$ cat src/rtl/serial_operand_feeder.sv
// Captures two N-bit operands on load and streams them LSB-first on x1/x2.
// Optional macro SINGLE_STEP_EN: advance one bit per synchronised press of step.
module serial_operand_feeder #(
  parameter int N  = 8,
  parameter int IW = 3
) (
  input  logic          CP,
  input  logic          CI,
  input  logic          load,
  input  logic [N-1:0]  A,
  input  logic [N-1:0]  B,
  input  logic          step,
  output logic          x1,
  output logic          x2,
  output logic          valid,
  output logic          first,
  output logic [IW-1:0] bit_idx,
  output logic          busy,
  output logic          done
);
  localparam logic [1:0] IDLE  = 2'd0;
  localparam logic [1:0] SHIFT = 2'd1;
  localparam logic [1:0] DONE  = 2'd2;
  localparam logic [IW-1:0] LAST = IW'(N - 1);

  logic [1:0]    state;
  logic [N-1:0]  sa, sb;
  logic [IW-1:0] cnt;
  logic          advance;

`ifdef SINGLE_STEP_EN
  // Two sync flops plus one history flop for rising-edge detection.
  logic [2:0] step_sync;
  always_ff @(posedge CP or posedge CI) begin
    if (CI) step_sync <= '0;
    else    step_sync <= {step_sync[1:0], step};
  end
  assign advance = step_sync[1] & ~step_sync[2];
`else
  logic unused_step;
  assign unused_step = step;
  assign advance     = 1'b1;
`endif

  always_ff @(posedge CP or posedge CI) begin
    if (CI) begin
      state <= IDLE;
      sa    <= '0;
      sb    <= '0;
      cnt   <= '0;
    end else begin
      case (state)
        IDLE: if (load) begin
          sa    <= A;
          sb    <= B;
          cnt   <= '0;
          state <= SHIFT;
        end
        SHIFT: if (advance) begin
          if (cnt == LAST) begin
            state <= DONE;
            cnt   <= '0;
          end else begin
            sa  <= sa >> 1;
            sb  <= sb >> 1;
            cnt <= cnt + 1'b1;
          end
        end
        DONE:    state <= IDLE;
        default: state <= IDLE;
      endcase
    end
  end

  assign valid   = (state == SHIFT);
  assign busy    = valid;
  assign done    = (state == DONE);
  assign x1      = sa[0] & valid;
  assign x2      = sb[0] & valid;
  assign bit_idx = cnt;
  assign first   = valid && (cnt == '0);
endmodule

$ cat config.mk
export PLATFORM = ihp-sg13g2
export DESIGN_NAME = serial_operand_feeder
export DESIGN_NICKNAME = d
export VERILOG_FILES = /design/src/rtl/serial_operand_feeder.sv
export SDC_FILE = /design/constraint.sdc
export NUM_CORES = 1
export LEC_CHECK = 0
export BUFFER_PORTS_ARGS = -buffer_cell sg13g2_buf_4
export CAP_MARGIN = 20
export CORE_AREA = 20 20 83 86
export DETAILED_ROUTE_END_ITERATION = 8
export DIE_AREA = 0 0 103 106
export PLACE_DENSITY = 0.75
export SKIP_CTS_REPAIR_TIMING = 1
export SLEW_MARGIN = 20
export SYNTH_ARGS = -nofsm -noshare
export SYNTH_HDL_FRONTEND = slang
export SYNTH_SLANG_ARGS = --single-unit
$ cat constraint.sdc
create_clock -name CP -period 2.1 [get_ports CP]
set_input_delay 0.21 -clock CP [delete_from_list [all_inputs] [get_ports CP]]
set_output_delay 0.21 -clock CP [all_outputs]
set_load 0.02 [all_outputs]
==> results of run 1 <==
-- cell families (layout without fill, tap and decap cells) --
kind of cell,Yosys count,after routing,synth area share (%)
mux,31,31,30.5
flops,21,21,54.6
simple gates,15,15,7.89
buf+inv,8,47,3.66
compound gates,7,7,3.37
-- critical path, stage by stage (launching register included) --
cell and delay [ns]:
dfrbpq_1 0.26, nand2b_1 0.22, buf_1 0.16, buf_1 0.16, inv_1 0.10, and2_1 0.11, buf_4 0.10
-- layout by cell type, fill, tap and decap left out --
master,Yosys,final
or2_1,1,1
inv_1,4,7
nor3_2,1,1
nand2b_1,1,1
nor4_1,1,1
nor3_1,1,1
mux2_1,24,24
buf_4,0,27
o21ai_1,6,6
and4_1,1,1
buf_2,1,5
nor2_1,1,1
and2_1,4,4
buf_1,2,8
nor2b_1,2,2
nand2_1,1,1
nor2_2,1,1
a21oi_1,1,1
dfrbpq_1,21,21
mux2_2,7,7
-- final timing paths --
path / endpoint / from / depth (start not counted) / slack, ns
max: x1 / state[1] / 6 / 0.58
min: sb[7] / B[7] / 3 / 0.28
max reg2reg: sa[1] / state[1] / 5 / 0.85
min reg2reg: sb[3] / sb[3] / 1 / 0.33
max in group asynchronous: sa[4] / CI / 4 / 1.38
min in group asynchronous: sb[6] / CI / 2 / 0.32
-- metrics by stage --
step	instances	hold slack, ns
after floorplan	82	0.298
after CTS	121	0.275
final	121	0.281
after detailed placement	113	0.311
after global routing	121	0.260
after global placement	113	0.308
-- cell type report --
class,count,area (sq um)
flip-flops and latches,21,1030
repair buffers,35,450
clock inverters,3,16.3
clock buffers,5,45.4
multi-input cells,53,787
inverters,4,21.8
fillers,187,1420
-- sequential cells by signal (all words and copies together) (netlist names) --
signal,flops
sa,8
bit_idx,3
sb,8
state,2
-- power by group through the flow --
stage | Clock [mW] | Combinational [mW] | Sequential, mW
after floorplan | 0 | 0.497 | 0.872
after global placement | 0 | 0.653 | 0.876
after detailed placement | 0 | 0.670 | 0.885
after CTS | 0.143 | 0.674 | 0.876
after global routing | 0.161 | 0.721 | 0.890
final | 0.139 | 0.659 | 0.873
-- routing by layer --
| metal | global-route usage (%) | vias to the layer above |
|---|---|---|
| Metal2 | 12.7 | 310 |
| Metal1 | - | 381 |
| Metal5 | 0 | - |
| Metal4 | 0.138 | 0 |
| Metal3 | 7.11 | 8 |
==> flow_summary.ini, run 1 <==
[timing]
finalMaxSlewViolations = 0
finalCriticalPeriod_ns = 1.52
slew_headroom_pct = 86.9
clock_skew_ns = 0.00187
drv_fanout = 0
hold_viol = 0
rsz0062_at_grt = false
setup_viol = 0
clock.fmax_mhz = 657
setup_slack_ns = 0.577
fin_crit_sh_pct = 72.5
finalSetupTns_ns = 0
max_slew.worst_pin.slew_ns = 0.327

[synthesis]
yosysWarnings = 1
avgSynthCellArea_sq_um = 23.0
syn_inst = 82
ys_top_cells_by_area = dfrbpq_1 55%, mux2_1 23%, mux2_2 7.4%
ys_ff_latch = 21
synthTopCellsByCount = 24 x mux2_1, 21 x dfrbpq_1, 7 x mux2_2
synth_top_area_share_pct = 54.6
yosys.area.top_type = dfrbpq_1
ys.flop_type = dfrbpq_1
synth_fp_nets = 102
syn_area_sq_um = 1890
yosysMostFrequentCell = mux2_1
ys_types = 20
seq_area_frac_synth_pct = 54.6

[global_route]
grt_antenna_before_repair = 0
grt_util_all_layers_pct = 4.78
grt_pass1_wl_um = 5460
grt.overflow.total = 0
grt_pass1_vias = 831
grt_max_degree = 9

[power_and_ir_drop]
power.density_nw_per_um2 = 711
p_clk_share_pct = 8.3
combPwrFrac_pct = 39.5
total_power_mw = 1.67
p_sw_mw = 0.410
power.share.sequential_pct = 52.2
p_int_mw = 1.26
swShare_pct = 24.5
max-vdd-ir-drop_uv = 2810
power.leakage_nw = 107

[floorplanning]
die_w_um = 103
start_util_pct = 50.0
tap_cells = 0
num_rows = 16
core_sq_um = 3770
ios = 29
die_area_sq_um = 10900
die_y_um = 106

[detailed_routing]
routedWlPerCell_um = 26.3
routed-wl-metal3_um = 1400
drc = 0
first_iter_violations = 14
routed-wl-metal4_um = 48
vias_per_cell = 5.78
wl_metal2_um = 1740
firstDrtPassIters = 2
routed_wl_um = 3190
topRoutingLayerUsed = Metal4
ant_nets = 0
num_vias = 699

[worst_setup_path]
required_ns = 1.89
worstSetupStartpointType = register
endpoint_kind = output pin
setup.worst_path.class = reg2out
worstPathArrival_ns = 1.31
cp_max_fo = 8

[placed_design]
dp_slack_ns = 0.776
gp_congestion = 0.506
postPlaceCellArea_sq_um = 2290
portBuffers = 27
dpl.hpwl_um = 2580

[clock_tree]
cts.htree.levels = 2
clockRootBuffer = buf_2
cts_inserted_buffers = 5
clkSinkCount = 21
path_clk_slew_ns = 0.06
cts.path.max_buffers = 2
cts_tree = built
clkLatencyLatePin_ns = 0.20

[job]
drv_cap = 0

[layout]
final_cell_area_sq_um = 2350
synthToLayoutAreaGrowth_pct = 24.6
insertedDiodeCount = 0
nNetsFinal = 140
drive_above_1_share_pct = 33.9
utilization_pct = 62.3

[status]
status = complete, no violations

[worst_hold_path]
hp-class = in2reg
No activity file was read; power rests on OpenSTA's default activity.
==> run 2, diff against run 1 <==
==> constraint.sdc (replaced) <==
create_clock -name CP -period 1.6 [get_ports CP]
set_input_delay 0.16 -clock CP [delete_from_list [all_inputs] [get_ports CP]]
set_output_delay 0.16 -clock CP [all_outputs]
set_load 0.02 [all_outputs]
==> flow_summary.ini, run 2 (synthesized netlist as in run 1, its figures left out) <==
[status]
status = complete, no violations

[worst_hold_path]
holdPathStages = 3
min_from = B[7]
hp-class = in2reg

[power_and_ir_drop]
power.density_nw_per_um2 = 939
combPwrFrac_pct = 39.9
max-vdd-ir-drop_uv = 8320
power.leakage_nw = 106
power.share.sequential_pct = 51.9
p_clk_share_pct = 8.2
p_sw_mw = 0.542
p_int_mw = 1.66
swShare_pct = 24.6

[timing]
setup_slack_ns = 0.350
slew_headroom_pct = 86.6
drv_fanout = 0
max_slew.worst_pin.slew_ns = 0.337
hold_viol = 0
clock.fmax_mhz = 800
fin_crit_sh_pct = 78.1
clock_skew_ns = 0.0111
finalCriticalPeriod_ns = 1.25
setup_viol = 0
finalSetupTns_ns = 0
rsz0062_at_grt = false
hold_slack_ns = 0.234
finalMaxSlewViolations = 0

[detailed_routing]
routed-wl-metal4_um = 0
num_vias = 685
firstDrtPassIters = 4
vias_per_cell = 5.71
routedWlPerCell_um = 26.2
first_iter_violations = 39
routed_wl_um = 3150
wl_metal2_um = 1740
ant_nets = 0
drc = 0
routed-wl-metal3_um = 1400

[layout]
synthToLayoutAreaGrowth_pct = 24.4
insertedDiodeCount = 0
multi_input_area_sq_um = 787
drive_above_1_share_pct = 35.8
fin_cells = 120
utilization_pct = 62.2
final_common_cell = buf_4
regArea_sq_um = 1030
mostFrequentLayoutCells = 27 x buf_4, 24 x mux2_1, 21 x dfrbpq_1
nFillCells = 190
nNetsFinal = 139

[clock_tree]
clkSinkCount = 21
cts.path.max_buffers = 2
clockRootBuffer = buf_2
clkLatencyLatePin_ns = 0.20
cts.htree.levels = 2
cts_tree = built
cts_inserted_buffers = 5
path_clk_slew_ns = 0.07

[worst_setup_path]
cp_max_fo = 8
r2r_cells = 4
worstSetupStartpointType = register
slowest_stage = dfrbpq_1
setup.worst_path.class = reg2out
required_ns = 1.44
crit_chain = nand2b_1, buf_1, nor4_1, buf_4
endpoint = first
slowest_delay_ns = 0.26
startpoint = state[1]
r2r-start = state[0]
worstPathArrival_ns = 1.09
endpoint_kind = output pin
rrSetupSlack_ns = 0.43
r2r-end = sb[1]

[global_route]
grt_antenna_before_repair = 0
grt_util_all_layers_pct = 4.38
grt_pass1_vias = 768
grt.overflow.total = 0
grt_pass1_wl_um = 4960
grt_max_degree = 9

[floorplanning]
tap_cells = 0
die_area_sq_um = 10900
num_rows = 16
start_util_pct = 50.0
core_sq_um = 3770
ios = 29
die_w_um = 103
die_y_um = 106

[placed_design]
dpl.hpwl_um = 2460
gp_congestion = 0.507
portBuffers = 27
dp_slack_ns = 0.443
dp_cells = 112

[job]
drv_cap = 0
## run 2: cell count changes in the layout (fill, tap and decap cells not counted), sizes merged
cell	previous run	this run
buf	40	39
## run 2: power groups by stage
stage / sequential (mW) / clock, mW / combinational [mW]
2_1_floorplan: 1.14 / 0 / 0.652
3_3_place_gp: 1.15 / 0 / 0.859
6_report: 1.14 / 0.181 / 0.878
3_5_place_dp: 1.16 / 0 / 0.882
4_1_cts: 1.14 / 0.187 / 0.888
5_1_grt: 1.16 / 0.209 / 0.952
## run 2: area by class of cell
cell class	instances	share of cell area [%]
Inverter	4	0.928
Clock inverter	3	0.696
Multi-Input combinational cell	53	33.6
Clock buffer	5	1.93
Sequential cell	21	43.9
Timing Repair Buffer	34	19.0
## run 2: per-layer routing
| metal | GRT usage (%) | up-vias | share of wire [%] |
|---|---|---|---|
| Metal2 | 11.4 | 308 | 55 |
| Metal5 | 0 | - | 0 |
| Metal3 | 6.81 | 0 | 45 |
| Metal4 | 0 | 0 | 0 |
| Metal1 | - | 377 | - |
## run 2: worst min path at each step
stage                       end  slack [ns]
after floorplan           sb[0]        0.30
after global placement    sa[4]        0.31
after detailed placement  sb[1]        0.31
after CTS                 sa[7]        0.23
after global routing      sb[7]        0.21
final                     sb[7]        0.23
## run 2: worst max-delay path: cells and delay by family (launching register included)
family,cells,cell delay [ns]
buffers and inverters,2,0.34
DFF,1,0.26
and+or+nand+nor,2,0.30
## run 2: metrics by stage
| stage | cell area (sq um) | total power, mW |
|---|---|---|
| 2_1_floorplan | 1890 | 1.80 |
| 3_3_place_gp | 2280 | 2.01 |
| 3_5_place_dp | 2280 | 2.04 |
| 4_1_cts | 2350 | 2.22 |
| 5_1_grt | 2350 | 2.32 |
| 6_report | 2350 | 2.20 |
==> run 3, diff against run 2 <==
==> constraint.sdc (replaced) <==
create_clock -name CP -period 1.16 [get_ports CP]
set_input_delay 0.116 -clock CP [delete_from_list [all_inputs] [get_ports CP]]
set_output_delay 0.116 -clock CP [all_outputs]
set_load 0.02 [all_outputs]
==> flow_summary.ini, run 3 (synthesized netlist as in run 1, its figures left out) <==
[status]
status = complete, no violations

[timing]
hold_viol = 0
clock.fmax_mhz = 937
setup_viol = 0
clock_skew_ns = 0.000736
setup_slack_ns = 0.0930
fin_crit_sh_pct = 92.0
slew_headroom_pct = 91.6
max_slew.worst_pin.slew_ns = 0.211
finalCriticalPeriod_ns = 1.07
drv_fanout = 0
finalSetupTns_ns = 0
finalMaxSlewViolations = 0

[floorplanning]
core_sq_um = 3770
num_rows = 16
ios = 29
die_y_um = 106
die_area_sq_um = 10900
tap_cells = 0
die_w_um = 103
start_util_pct = 50.0

[power_and_ir_drop]
max-vdd-ir-drop_uv = 4460
p_int_mw = 2.35
p_clk_share_pct = 8.1
power.density_nw_per_um2 = 1290
p_sw_mw = 0.766
power.leakage_nw = 104
combPwrFrac_pct = 42.7
power.share.sequential_pct = 49.2
swShare_pct = 24.6

[global_route]
grt_antenna_before_repair = 0
grt_util_all_layers_pct = 4.76
grt_pass1_vias = 795
busiest_layer = Metal2
grt.overflow.total = 0
grtUsagemetal2_pct = 12.4
grt_max_degree = 9
use_metal4_pct = 0.322
metal3_usage_pct = 7.14
grt_pass1_wl_um = 5360

[clock_tree]
cts.htree.levels = 2
cts.path.max_buffers = 2
clkSinkCount = 21
clkLatencyLatePin_ns = 0.20
path_clk_slew_ns = 0.06
cts_tree = built
clockRootBuffer = buf_2
cts_inserted_buffers = 5

[layout]
synthToLayoutAreaGrowth_pct = 28.3
mostFrequentLayoutCells = 30 x buf_4, 24 x mux2_1, 20 x dfrbpq_1
insertedDiodeCount = 0
utilization_pct = 64.1
nNetsFinal = 145
drive_above_1_share_pct = 38.1
final_common_cell = buf_4

[worst_setup_path]
startpoint = state[0]
required_ns = 1.04
setup.worst_path.class = reg2out
worstPathArrival_ns = 0.95
worstSetupStartpointType = register
cp_max_fo = 7
endpoint_kind = output pin
r2r-start = state[1]

[detailed_routing]
routedWlPerCell_um = 26.4
first_iter_violations = 45
wl_metal2_um = 1780
routed_wl_um = 3330
firstDrtPassIters = 4
routed-wl-metal3_um = 1460
vias_per_cell = 5.71
routed-wl-metal4_um = 88
num_vias = 720
ant_nets = 0
drc = 0

[worst_hold_path]
hp-class = in2reg
min_from = A[7]

[placed_design]
dp_slack_ns = 0.133
gp_congestion = 0.514
dpl.hpwl_um = 2600
portBuffers = 27

[job]
drv_cap = 0
==> run 3: worst paths after layout <==
| check | end | slack (ns) | cells after the start |
|---|---|---|---|
| max | x1 | 0.09 | 5 |
| min | sa[7] | 0.18 | 3 |
| max reg2reg | sa[1] | 0.10 | 4 |
| min reg2reg | sa[3] | 0.33 | 1 |
| max in group asynchronous | sb[6] | 0.62 | 3 |
| min in group asynchronous | sa[2] | 0.29 | 2 |
==> run 3: critical path, stage by stage (launching register included) <==
cell      delay, ns
dfrbpq_1       0.25
nand2b_2       0.10
buf_4          0.12
inv_1          0.08
and2_1         0.11
buf_4          0.10
==> run 3: metrics by stage <==
| stage | instances | area [sq um] | hold slack [ns] | total power [mW] |
|---|---|---|---|---|
| after floorplan | 82 | 1890 | 0.298 | 2.48 |
| after global placement | 115 | 2320 | 0.308 | 2.81 |
| after detailed placement | 115 | 2320 | 0.309 | 2.86 |
| after CTS | 123 | 2380 | 0.177 | 3.11 |
| after global routing | 126 | 2420 | 0.158 | 3.29 |
| final | 126 | 2420 | 0.184 | 3.12 |
==> run 3: area by class of cell <==
cell class              instances  area [sq um]
multi-input cells              53           793
repair buffers                 40           512
clock inverters                 3          16.3
inverters                       4          21.8
clock buffers                   5          45.4
fillers                       181          1360
flip-flops and latches         21          1030
==> run 3: power groups by stage <==
| stage | Combinational (mW) | Clock, mW | Sequential [mW] |
|---|---|---|---|
| after floorplan | 0.900 | 0 | 1.58 |
| after global placement | 1.26 | 0 | 1.55 |
| after detailed placement | 1.30 | 0 | 1.56 |
| after CTS | 1.31 | 0.258 | 1.54 |
| after global routing | 1.44 | 0.291 | 1.56 |
| final | 1.33 | 0.251 | 1.53 |
==> run 3: metal layers <==
metal	part of all wire [%]	up-vias
Metal5	0	-
Metal2	54	309
Metal4	2.6	0
Metal1	-	394
Metal3	44	17
